$ cat src/rtl/shared_adder_arbiter.sv
// Shared 32-bit ripple-carry adder with a two-requester arbiter.
// One op in flight at a time: IDLE grants, EXEC holds operands for
// ADD_CYCLES clocks (multicycle path), RESP holds the tagged result.
module shared_adder_arbiter #(
  parameter int ADD_CYCLES = 2,
  parameter bit FIXED_PRIO = 1'b0
) (
  input  logic        clk,
  input  logic        RST,
  input  logic        req0_valid,
  output logic        req0_ready,
  input  logic [31:0] req0_a,
  input  logic [31:0] req0_b,
  input  logic        req1_valid,
  output logic        req1_ready,
  input  logic [31:0] req1_a,
  input  logic [31:0] req1_b,
  output logic        rsp_valid,
  input  logic        rsp_ready,
  output logic        rsp_id,
  output logic [39:0] rsp_result
);

  typedef enum logic [1:0] {IDLE = 2'd0, EXEC = 2'd1, RESP = 2'd2} state_t;

  state_t      state_q, state_d;
  logic [3:0]  cnt_q, cnt_d;
  logic [31:0] a_q, a_d, b_q, b_d;
  logic        id_q, id_d;
  logic        rr_q, rr_d;
  logic        rsp_valid_q, rsp_valid_d;
  logic        rsp_id_q, rsp_id_d;
  logic [39:0] rsp_result_q, rsp_result_d;

  logic        grant0, grant1;
  logic [31:0] sum;
  logic [32:0] carry;

  // Ripple-carry chain fed only by the held operand registers (Cin=0);
  // it is allowed ADD_CYCLES clocks to settle before being sampled.
  assign carry[0] = 1'b0;
  for (genvar i = 0; i < 32; i++) begin : g_fa
    assign sum[i]     = a_q[i] ^ b_q[i] ^ carry[i];
    assign carry[i+1] = (a_q[i] & b_q[i]) | (carry[i] & (a_q[i] ^ b_q[i]));
  end

  // Arbitration: lone requester wins; on contention FIXED_PRIO or rr decides.
  always_comb begin
    grant0 = req0_valid & (~req1_valid | FIXED_PRIO | ~rr_q);
    grant1 = req1_valid & ~grant0;
  end

  assign req0_ready = (state_q == IDLE) & grant0;
  assign req1_ready = (state_q == IDLE) & grant1;
  assign rsp_valid  = rsp_valid_q;
  assign rsp_id     = rsp_id_q;
  assign rsp_result = rsp_result_q;

  // Next-state logic: capture on handshake, count down, publish, await consumer.
  always_comb begin
    state_d      = state_q;
    cnt_d        = cnt_q;
    a_d          = a_q;
    b_d          = b_q;
    id_d         = id_q;
    rr_d         = rr_q;
    rsp_valid_d  = rsp_valid_q;
    rsp_id_d     = rsp_id_q;
    rsp_result_d = rsp_result_q;
    case (state_q)
      IDLE: begin
        if (grant0 | grant1) begin
          a_d     = grant1 ? req1_a : req0_a;
          b_d     = grant1 ? req1_b : req0_b;
          id_d    = grant1;
          cnt_d   = 4'(ADD_CYCLES - 1);
          state_d = EXEC;
        end
      end
      EXEC: begin
        if (cnt_q == 4'd0) begin
          rsp_result_d = {7'b0, carry[32], sum};
          rsp_id_d     = id_q;
          rsp_valid_d  = 1'b1;
          state_d      = RESP;
        end else begin
          cnt_d = cnt_q - 4'd1;
        end
      end
      RESP: begin
        if (rsp_ready) begin
          rsp_valid_d = 1'b0;
          rr_d        = ~rsp_id_q;
          state_d     = IDLE;
        end
      end
      default: state_d = IDLE;
    endcase
  end

  // State and datapath registers; reset drops any op in flight.
  always_ff @(posedge clk) begin
    if (RST) begin
      state_q      <= IDLE;
      cnt_q        <= '0;
      a_q          <= '0;
      b_q          <= '0;
      id_q         <= 1'b0;
      rr_q         <= 1'b0;
      rsp_valid_q  <= 1'b0;
      rsp_id_q     <= 1'b0;
      rsp_result_q <= '0;
    end else begin
      state_q      <= state_d;
      cnt_q        <= cnt_d;
      a_q          <= a_d;
      b_q          <= b_d;
      id_q         <= id_d;
      rr_q         <= rr_d;
      rsp_valid_q  <= rsp_valid_d;
      rsp_id_q     <= rsp_id_d;
      rsp_result_q <= rsp_result_d;
    end
  end

endmodule

$ cat config.mk
export PLATFORM = asap7
export DESIGN_NAME = shared_adder_arbiter
export DESIGN_NICKNAME = d
export VERILOG_FILES = /design/src/rtl/shared_adder_arbiter.sv
export SDC_FILE = /design/constraint.sdc
export NUM_CORES = 1
export LEC_CHECK = 0
export ABC_AREA = 0
export BUFFER_PORTS_ARGS = -buffer_cell BUFx2_ASAP7_75t_R
export CORE_MARGIN = 1
export CORE_UTILIZATION = 45
export CORNER = TC
export CTS_CLUSTER_SIZE = 24
export DETAILED_ROUTE_END_ITERATION = 6
export GPL_ROUTABILITY_DRIVEN = 0
export PLACE_DENSITY_LB_ADDON = 0.3
export SYNTH_ARGS = -nofsm -noshare
export SYNTH_HDL_FRONTEND = slang
export SYNTH_SLANG_ARGS = --single-unit
$ cat constraint.sdc
# times in ps, capacitances in fF
create_clock -name clk -period 1410 [get_ports clk]
set_input_delay 282 -clock clk [delete_from_list [all_inputs] [get_ports clk]]
set_output_delay 282 -clock clk [all_outputs]
set_load 2 [all_outputs]
# --- Word-level counts from Yosys, hierarchy flattened ---
# Index checks and enable logic that the tools add are counted.
word_totals:
  ramBits: 0
  mem_count: 0
  in_bits: 133
  latch_bits: 0
  elab_cells: 205
  ff_bits: 107
  out_inout_bits: 44
  mem_bits_ro: 0
op_classes:
  eq_ne: 6
  mul: 0
  addsub: 1
  n_shift: 0
  n_mux: 12
  n_div: 0
  n_bitwise: 167
  n_reduce_logical: 10
  magnitude_cmp: 0
op_table:
  columns: ["cell", "count"]
  rows:
  - ["1-bit bitwise AND", 67]
  - ["32-bit 2-to-1 mux", 2]
  - ["1-bit bitwise XOR", 63]
  - ["1-bit bitwise OR", 33]
  - ["3-bit AND reduction", 3]
  - ["4-bit 2-to-1 mux", 2]
  - ["4-bit one-hot mux with 2 select lines", 1]
  - ["2-bit 2-to-1 mux", 3]
  - ["2-bit inequality test, second input constant", 3]
  - ["2-bit one-hot mux with 3 select lines", 1]
  - ["2-bit AND reduction", 3]
  - ["4-bit zero test", 1]
  - ["1-bit NOT", 4]
  - ["2-bit nonzero test", 2]
  - ["4-bit by 1-bit subtractor with 4-bit output, second input constant", 1]
  - ["2-bit by 1-bit == test with 1-bit output, second input constant", 1]
  - ["2-bit == test, second input constant", 1]
  - ["2-bit zero test", 1]
  - ["1-bit 2-to-1 mux", 2]
  - ["2-bit by 1-bit inequality test with 1-bit output, second input constant", 1]
  - ["1-bit one-hot mux with 2 select lines", 1]

# --- Depth between registers and ports, before layout ---
# Gate-level depths: netlist (run 1).
depth:
  ltp_word: 63
  depth_mapped: 64
  depth_no_buf: 64

# --- Worst setup path before layout (run 1) ---
# No wires, ideal clock.
synth_path:
  kind: "register to register"
  from: "reg b_q[0]"
  to: "reg rsp_result_q[31], in the netlist rsp_result[31]"
  arrival_ps: 1329.6
  period_less_slack_ps: 1349.7
  stages_incl_launch_ff: 65
  required_ps: 1389.9
  setup_ps: 20.1
  path_buffers: 0
  slack_ps: 60.3
  cell_sequence: "DFFHQNx1 -> NOR2x1 -> FAx1 -> INVx1 -> FAx1 -> INVx1 -> FAx1 -> INVx1 -> FAx1 -> INVx1 -> FAx1 -> INVx1 -> FAx1 -> INVx1 -> FAx1 -> INVx1 -> FAx1 -> INVx1 -> [29 not listed] -> INVx1 -> FAx1 -> INVx1 -> FAx1 -> INVx1 -> FAx1 -> INVx1 -> FAx1 -> INVx1 -> FAx1 -> INVx1 -> FAx1 -> INVx1 -> FAx1 -> INVx1 -> FAx1 -> NAND2x1 -> OA211x2"
synth_via:
  elab_chain_cells: 62
synth_rtl:
  columns: ["item", "line_no", "rtl"]
  rows:
  - ["start, declared", "28", "logic [31:0] a_q, a_d, b_q, b_d;"]
  - ["start signal, assigned", "107", "b_q <= '0;"]
  - ["start signal, assigned", "117", "b_q <= b_d;"]
  - ["1-bit bitwise AND (2 in series)", "44", "assign carry[i+1] = (a_q[i] & b_q[i]) | (carry[i] & (a_q[i] ^ b_q[i]));"]
  - ["1-bit bitwise OR", "44", null]
  - ["1-bit bitwise AND", "44", null]
  - ["1-bit bitwise OR", "44", null]
  - ["1-bit bitwise AND", "44", null]
  - ["1-bit bitwise OR", "44", null]
  - ["1-bit bitwise AND", "44", null]
  - ["1-bit bitwise OR", "44", null]
  - ["[45 not listed]", null, null]
  - ["1-bit bitwise OR", "44", null]
  - ["1-bit bitwise AND", "44", null]
  - ["1-bit bitwise OR", "44", null]
  - ["1-bit bitwise AND", "44", null]
  - ["1-bit bitwise OR", "44", null]
  - ["1-bit bitwise AND", "44", null]
  - ["1-bit bitwise OR", "44", null]
  - ["1-bit bitwise XOR", "43", "assign sum[i] = a_q[i] ^ b_q[i] ^ carry[i];"]
  - ["end signal, assigned", "122", "rsp_result_q <= rsp_result_d;"]
  - ["end, declared", "33", "logic [39:0] rsp_result_q, rsp_result_d;"]
# No other way between the ends.
# A chain may end at the register's enable or synchronous reset.

# --- Worst setup path after layout (run 1) ---
# Ends and elaborated chain as after synthesis.

==> flow_metrics.py, run 1 <==
metrics = {
    "synth": {
        "ys_ff_latch": 107,
        "syn_area_um2": 85.5,
        "seq_area_frac_synth": 0.365,
        "synth_cells": 700,
        "ys_types": 23,
        "synth.avg_cell_area_um2": 0.122,
        "ys_warn_count": 1,
    },
    "die": {
        "num_io_pins": 177,
        "die_height_um": 15.8,
        "core_um2": 185,
        "start_util": 0.462,
        "die_area_um2": 249,
        "die_w_um": 15.8,
        "rows": 50,
    },
    "cts": {
        "holdBufCountCts": 0,
        "cts_tree": "built",
        "cts_sinks": 107,
        "ctsHtreeMaxLevel": 3,
        "post_cts_resized": 0,
        "clock_tree.buffer_depth": 2,
        "cts-root-buf": "BUFx4",
        "cts_buffers": 9,
        "clk_transition_reported_paths_ps": 31,
        "post-cts-setup-buffer-count": 0,
        "clk_latency_ps": 68,
    },
    "power_and_ir_drop": {
        "p_sw_uw": 78.1,
        "p_int_uw": 181,
        "p_clk_frac": 0.225,
        "leakagePower_uw": 0.0829,
        "power_density_nw_per_um2": 2640,
        "pwr-share-seq": 0.432,
        "sw_frac_of_total": 0.302,
        "combPwrFrac": 0.344,
        "total_power_uw": 259,
        "vdd_drop_max_mv": 0.796,
    },
    "sta": {
        "rsz0062_at_grt": "true",
        "finalCritPeriodShare": 0.990,
        "tightest_slew_ps": 286,
        "fmax_mhz": 717,
        "hold_viol": 0,
        "fin_skew_ps": 4.95,
        "slew_violations": 0,
        "setup_viol": 0,
        "finalWorstSetupSlack_ps": 14.5,
        "layout_min_cycle_time_ps": 1395,
        "slew_headroom": 0.105,
    },
    "worst_setup_path": {
        "cp-end-kind": "register",
        "crit_arrival_ps": 1451,
        "crit_slowest_cell": "DFFHQNx1",
        "worstSetupStartpointType": "register",
        "crit_path_max_incr_delay_ps": 61,
        "crit_path_frequent_cell": "FAx1",
        "worst-path-max-fanout": 2,
        "cp_data_required_time_ps": 1466,
        "path_class": "reg -> reg",
    },
    "grt": {
        "track_usage": 0.0827,
        "grt_pass1_vias": 5716,
        "grt_max_degree": 93,
        "grt_util_m2": 0.184,
        "use_m3": 0.153,
        "grtUsagem4": 0.0423,
        "grt_busiest_layer": "M2",
        "grt.overflow.total": 0,
        "grt_pass1_wl_mm": 2.67,
    },
    "layout": {
        "fin_util": 0.529,
        "layout-drive-gt1-share": 0.516,
        "layout_common_cells": "194 x OA21x2, 169 x BUFx2, 130 x INVx1",
        "instances_no_fill": 935,
        "fin_nets": 994,
        "final_common_cell": "OA21x2",
        "finalInstanceArea_um2": 97.9,
        "fillers": 1031,
        "syn_to_final_growth_pct": 14.5,
        "n_antenna_cell": 0,
    },
    "place": {
        "dp_hpwl_mm": 1.17,
        "place_area_um2": 95.7,
        "dp_slack_ps": 5.92,
        "io_buffers": 169,
        "place_inst": 919,
    },
    "route": {
        "wire_per_inst_um": 1.80,
        "via_count": 6083,
        "dr.first_iter.drc_count": 144,
        "drc": 0,
        "wirelength_mm": 1.68,
        "drt-vias-per-instance": 6.51,
        "ant_nets": 0,
        "firstDrtPassIters": 3,
    },
    "min_path": {
        "hold_path_class": "reg -> reg",
    },
    "outcome": {
        "outcome": "finished clean",
    },
    "flow_run": {
        "cap_viol_max_count": 0,
    },
}
-- area by class of cell --
cell class                 count  area (µm²)  area share
multi-input combinational    395        42.4       0.433
sequential                   107        31.2       0.319
timing repair buffer         176        12.9       0.132
inverter                     134        5.92      0.0605
tap                          100        2.92      0.0298
clock buffer                  15        2.11      0.0216
tie                            7       0.306     0.00313
clock inverter                 1      0.0729    0.000745
-- critical path, delay by kind of cell, from the launching register on --
family / cells / cell delay (ps)
compound gates: 1 / 29
fa+ha+maj: 31 / 729
buf+inv: 30 / 521
flops: 1 / 61
simple gates: 2 / 39
-- stage by stage --
step / TNS (ps) / hold WS, ps
2_1_floorplan: 0 / 61.2
3_3_place_gp: 0 / 65.7
3_5_place_dp: 0 / 65.8
4_1_cts: -0.231 / 65.2
5_1_grt: -152 / 65.8
6_report: 0 / 64.7
-- power by group through the flow --
stage          registers, µW  logic [µW]  clock network (µW)
3_3_place_gp             116        88.9                   0
6_report                 112        88.9                58.2
3_5_place_dp             116        89.1                   0
2_1_floorplan            115        78.0                   0
4_1_cts                  112        89.5                58.9
5_1_grt                  112        93.8                61.3
-- Yosys cell counts --
cell      count  area share
AOI21x1       4      0.0055
FAx1         31       0.074
BUFx2        47       0.040
INVx2         2      0.0014
AND2x2        2      0.0020
OR4x1         1      0.0012
OR3x1         6      0.0061
BUFx4f        1      0.0014
NOR2x1        6      0.0061
INVx1       132       0.068
NAND2x1      39       0.040
AND4x1        3      0.0036
OA21x2      194        0.23
DFFHQNx1    107        0.36
OA211x2      38       0.052
NAND3x1       1      0.0019
BUFx3         8      0.0082
TIELOx1       1     0.00051
BUFx6f        1      0.0017
BUFx12f       6       0.018
AND3x1        4      0.0041
XNOR2x2       1      0.0019
AO21x1       65       0.066
-- path summary, 6_finish.rpt --
path                            slack (ps)      from             end  depth (start not counted)
worst min register to register          65  cnt_q[0]        cnt_q[0]                          1
worst max register to register          15    b_q[0]  rsp_result[31]                         64
worst min-delay path                    65  cnt_q[0]        cnt_q[0]                          1
worst max-delay path                    15    b_q[0]  rsp_result[31]                         64
-- per-layer routing --
layer  wire length (µm)  part of all wire
M5                   93             0.055
M4                  193              0.11
M2                  643              0.38
M3                  748              0.45
M7                    0                 0
M6                    0                 0
-- registers in the layout, summed over array words and instances (netlist names) --
register    count
a_q            32
b_q            32
cnt_q           4
id_q            1
rr_q            1
rsp_id          1
rsp_result     33
rsp_valid       1
state_q         2
-- what timing repair did --
action,in CTS,in global routing
endpoints found under the hold margin,0,0
cloned,0,0
pin swaps,4,7
setup endpoints to repair,1,3
-- cells by family after synthesis --
| logic type | Yosys count | share of synthesized area |
|---|---|---|
| AO/OA/AOI/OAI | 301 | 0.355 |
| buffers and inverters | 197 | 0.139 |
| flip-flops | 107 | 0.365 |
| AND/OR/NAND/NOR | 62 | 0.0650 |
| adder cells (fa/ha/maj) | 31 | 0.0740 |
| XOR/XNOR | 1 | 0.00188 |
| other | 1 | 0.000511 |
Power figures use the tool's default switching activity.
==> run 2: changes to the inputs <==
Settings changed: GPL_ROUTABILITY_DRIVEN 0 to unset, GPL_TIMING_DRIVEN set to 1, PLACE_DENSITY set to 0.77, PLACE_DENSITY_LB_ADDON 0.3 to unset.
==> run 2 against run 1 <==
The run now ends with slew limit unresolved. First-iteration DRC count rose by 15%. Clock skew rose by 0.58 ps. Combinational power rose by 1%. Clock power rose by 24%. Sequential power barely moved. Die area did not move. Hold slack barely moved. Highest routed layer unchanged.
==> flow_metrics.py, run 2 (same netlist as run 1, synthesis figures left out) <==
metrics = {
    "place": {
        "place_area_um2": 95.6,
        "gp_congestion": 0.551,
        "place_inst": 918,
        "io_buffers": 169,
        "dp_hpwl_mm": 1.22,
    },
    "grt": {
        "track_usage": 0.0846,
        "grtUsagem4": 0.0286,
        "use_m3": 0.150,
        "grt_util_m2": 0.202,
        "grt_pass1_wl_mm": 2.74,
        "grt_busiest_layer": "M2",
        "grt.overflow.total": 0,
        "grt_pass1_vias": 5900,
        "grt_max_degree": 104,
    },
    "worst_setup_path": {
        "path_class": "reg -> reg",
        "crit_cells": 64,
        "critical_path_buf_inv_count": 30,
        "crit_path_frequent_cell": "FAx1",
        "cpLargestDelayFamily": "adder cells",
        "crit_path_max_incr_delay_ps": 61,
        "cp-end-kind": "register",
        "cp_data_required_time_ps": 1464,
        "crit_slowest_cell": "DFFHQNx1",
        "worst-path-max-fanout": 2,
        "ff2ff_path_depth": 64,
        "crit_arrival_ps": 1458,
        "worstSetupStartpointType": "register",
    },
    "sta": {
        "fmax_mhz": 712,
        "finalCritPeriodShare": 0.996,
        "tightest_slew_ps": 333,
        "setup_viol": 0,
        "hold_viol": 0,
        "slew_violations": 33,
        "slew_headroom": -0.0410,
        "layout_min_cycle_time_ps": 1404,
        "rsz0062_at_grt": "true",
        "fin_skew_ps": 5.53,
        "whs_ps": 64.7,
    },
    "layout": {
        "layout-drive-gt1-share": 0.516,
        "multiInputGateArea_um2": 42.4,
        "largest_reg_flops": 33,
        "fillers": 1016,
        "n_antenna_cell": 0,
        "fin_util": 0.532,
        "ff_latch_area_um2": 31.2,
        "fin_nets": 993,
        "instances_no_fill": 934,
        "finalInstanceArea_um2": 98.5,
        "syn_to_final_growth_pct": 15.2,
        "final_common_cell": "OA21x2",
        "layout_common_cells": "194 x OA21x2, 171 x BUFx2, 130 x INVx1",
    },
    "die": {
        "die_w_um": 15.8,
        "die_height_um": 15.8,
        "core_um2": 185,
        "start_util": 0.462,
        "num_io_pins": 177,
        "rows": 50,
        "die_area_um2": 249,
    },
    "cts": {
        "clock_tree.buffer_depth": 2,
        "ctsHtreeMaxLevel": 3,
        "holdBufCountCts": 0,
        "clk_transition_reported_paths_ps": 31,
        "post-cts-setup-buffer-count": 0,
        "cts-root-buf": "BUFx4",
        "clk_latency_ps": 68,
        "cts_buffers": 9,
        "cts_sinks": 107,
        "post_cts_resized": 0,
        "cts_tree": "built",
    },
    "power_and_ir_drop": {
        "leakagePower_uw": 0.0842,
        "power_density_nw_per_um2": 2780,
        "vdd_drop_max_mv": 0.764,
    },
    "route": {
        "via_count": 6256,
        "wirelength_mm": 1.73,
        "firstDrtPassIters": 4,
        "dr.first_iter.drc_count": 166,
        "ant_nets": 0,
        "wire_per_inst_um": 1.85,
        "drt-vias-per-instance": 6.70,
        "drc": 0,
    },
    "flow_run": {
        "cap_viol_max_count": 0,
    },
    "outcome": {
        "outcome": "complete, but fails checks",
        "failed_checks": "slew limit",
    },
    "min_path": {
        "hold_path_depth": 1,
        "hold_path_class": "reg -> reg",
    },
}
run 2: cell count changes in the layout (fill, tap and decap cells not counted):
cell,delta
BUFx2,+2
BUFx10,-2
INVx3,-1
INVx6,+1
BUFx24,+3
BUFx3,-1
BUFx4f,-3
run 2: path summary, 6_finish.rpt:
check	from	end	slack, ps
setup / recovery	a_q[0]	rsp_result[31]	6
hold / removal	cnt_q[0]	cnt_q[0]	65
setup reg to reg	a_q[0]	rsp_result[31]	6
hold reg to reg	cnt_q[0]	cnt_q[0]	65
run 2: area by class of cell:
class / count / area share
tie: 7 / 0.00311
timing repair buffer: 175 / 0.130
clock inverter: 1 / 0.00118
inverter: 134 / 0.0601
clock buffer: 15 / 0.0286
multi-input combinational: 395 / 0.431
sequential: 107 / 0.317
tap: 100 / 0.0296
run 2: stage by stage:
step / total power, µW / setup slack (ps) / setup TNS [ps]
floorplan: 193 / 60.3 / 0
global placement: 205 / 12.9 / 0
detailed placement: 205 / -4.31 / -4.31
CTS: 274 / -9.64 / -9.64
global route: 282 / -87.1 / -183
finish: 274 / 6.09 / 0
run 2: worst reg2reg max path: cells and delay by family (launching register included):
family | cells | stage delay, ps
buf+inv | 30 | 522
flops | 1 | 60
compound gates | 1 | 34
fa+ha+maj | 31 | 739
simple gates | 2 | 36
run 2: per-layer routing:
metal  wire length [µm]  up-vias
M7                    0        -
M6                    0        0
M5                  112        0
M4                  191      111
M3                  737      392
M2                  689     3301
M1                    -     2452
run 2: where the power goes:
| part | switching [µW] | total (µW) | internal (µW) |
|---|---|---|---|
| registers | 3.90 | 112 | 108 |
| clock network | 30.5 | 72.1 | 41.6 |
| logic | 45.3 | 90.0 | 44.7 |
| total | 79.7 | 274 | 194 |
==> run 3: changes to the inputs <==
Settings changed: BUFFER_PORTS_ARGS -buffer_cell BUFx2_ASAP7_75t_R to -buffer_cell BUFx4_ASAP7_75t_R, CORE_MARGIN 1 to unset.
==> run 3 against run 2 <==
The run now ends clean. Clock-buffer cell count down 3. Via count down 2.4%. Sequential power about the same. Die area unchanged. Critical path depth unchanged. Setup slack better by 15 ps. First-iteration DRC count down 9.0%. Largest cell class unchanged. Largest power group unchanged.
==> flow_metrics.py, run 3 (same netlist as run 1, synthesis figures left out) <==
metrics = {
    "sta": {
        "finalCritPeriodShare": 0.985,
        "fin_skew_ps": 4.80,
        "setup_viol": 0,
        "slew_violations": 0,
        "layout_min_cycle_time_ps": 1389,
        "rsz0062_at_grt": "true",
        "slew_headroom": 0.188,
        "fmax_mhz": 720,
        "tightest_slew_ps": 260,
        "finalWorstSetupSlack_ps": 21.2,
        "hold_viol": 0,
    },
    "cts": {
        "post-cts-setup-buffer-count": 0,
        "cts_sinks": 107,
        "clk_latency_ps": 65,
        "cts_tree": "built",
        "holdBufCountCts": 0,
        "clock_tree.buffer_depth": 2,
        "cts-root-buf": "BUFx4",
        "cts_buffers": 9,
        "clk_transition_reported_paths_ps": 28,
        "ctsHtreeMaxLevel": 3,
    },
    "worst_setup_path": {
        "crit_start": "b_q[0]",
        "crit_slowest_cell": "DFFHQNx1",
        "worst-path-max-fanout": 2,
        "worstSetupStartpointType": "register",
        "path_class": "reg -> reg",
        "r2r_end": "rsp_result[31]",
        "crit_path_max_incr_delay_ps": 60,
        "regToRegSetupSlack_ps": 21,
        "ff2ff_path_depth": 64,
        "crit_arrival_ps": 1443,
        "crit_path_frequent_cell": "FAx1",
        "r2r_start": "b_q[0]",
        "cp_data_required_time_ps": 1464,
        "cp-end-kind": "register",
    },
    "die": {
        "start_util": 0.462,
        "die_height_um": 15.8,
        "rows": 50,
        "die_w_um": 15.8,
        "core_um2": 185,
        "die_area_um2": 249,
        "num_io_pins": 177,
    },
    "layout": {
        "layout_common_cells": "194 x OA21x2, 178 x BUFx4, 130 x INVx1",
        "layout-drive-gt1-share": 0.515,
        "finalInstanceArea_um2": 102,
        "fillers": 978,
        "fin_nets": 994,
        "syn_to_final_growth_pct": 19.3,
        "n_antenna_cell": 0,
        "final_common_cell": "OA21x2",
        "largest_reg_flops": 33,
    },
    "power_and_ir_drop": {
        "vdd_drop_max_mv": 0.717,
        "power_density_nw_per_um2": 2450,
        "leakagePower_uw": 0.0913,
    },
    "min_path": {
        "hp-start": "cnt_q[0]",
        "hold_path_class": "reg -> reg",
        "hold_path_depth": 1,
        "holdPathEnd": "cnt_q[0]",
    },
    "grt": {
        "track_usage": 0.0855,
        "grt.overflow.total": 0,
        "grt_pass1_wl_mm": 2.78,
        "grt_max_degree": 104,
        "grt_pass1_vias": 5829,
    },
    "place": {
        "gp_congestion": 0.553,
        "dp_hpwl_mm": 1.24,
        "dp_slack_ps": 4.96,
        "place_area_um2": 101,
        "io_buffers": 169,
    },
    "route": {
        "drt-vias-per-instance": 6.54,
        "wire_per_inst_um": 1.86,
        "drc": 0,
        "via_count": 6106,
        "dr.first_iter.drc_count": 151,
        "wl_m4_um": 190,
        "wl_m3_um": 738,
        "firstDrtPassIters": 4,
        "ant_nets": 0,
        "wirelength_mm": 1.73,
        "wl_m2_um": 692,
    },
    "flow_run": {
        "cap_viol_max_count": 0,
    },
    "outcome": {
        "outcome": "finished clean",
    },
}
## run 3: worst max-delay path by stage
stage                           to  slack (ps)  depth (start not counted)
floorplan           rsp_result[31]          60                         64
global placement    rsp_result[31]          17                         64
detailed placement  rsp_result[31]           5                         64
finish              rsp_result[31]          21                         64
CTS                 rsp_result[31]           2                         64
global route        rsp_result[31]         -86                         64
## run 3: stage by stage
stage / hold WS, ps / TNS, ps / total power (µW) / util / std cells
after floorplan: 61.2 / 0 / 193 / - / 706
after global placement: 64.5 / 0 / 211 / 0.543 / 919
after detailed placement: 65.3 / 0 / 211 / 0.543 / 919
after CTS: 64.8 / 0 / 252 / 0.551 / 933
after global routing: 66.7 / -179 / 259 / 0.551 / 933
final: 64.7 / 0 / 250 / 0.551 / 933
## run 3: timing repair
action | 4_1_cts | 5_1_grt
gates resized for setup | 0 | 0
endpoints found under the hold margin | 0 | 0
setup endpoints to repair | 0 | 3
## run 3: cell type report
type | instances | area, µm² | share of cell area
Sequential cell | 107 | 31.2 | 0.306
Tap cell | 100 | 2.92 | 0.0286
Tie cell | 7 | 0.306 | 0.00300
Clock buffer | 12 | 1.22 | 0.0120
Timing Repair Buffer | 176 | 17.9 | 0.175
Multi-Input combinational cell | 395 | 42.4 | 0.416
Inverter | 134 | 5.92 | 0.0580
Clock inverter | 2 | 0.146 | 0.00143
## run 3: critical path: cells and delay by family, from the launching register on
family / cells / cell delay [ps]
buffers and inverters: 30 / 519
AOI/OAI and AO/OA: 1 / 29
adders and majority gates: 31 / 728
and+or+nand+nor: 2 / 37
DFF: 1 / 60
## run 3: metal layers
layer  track usage  part of all wire  up-vias
M7               0                 0        -
M6               0                 0        0
M5          0.0347             0.064        0
M4          0.0318              0.11      107
M3           0.151              0.43      352
M2           0.205              0.40     3194
M1               -                 -     2453
## run 3: report_power, final
group | total, µW | internal (µW) | switching (µW)
combinational | 95.4 | 50.2 | 45.2
clock | 43.0 | 15.5 | 27.5
sequential | 112 | 108 | 3.97
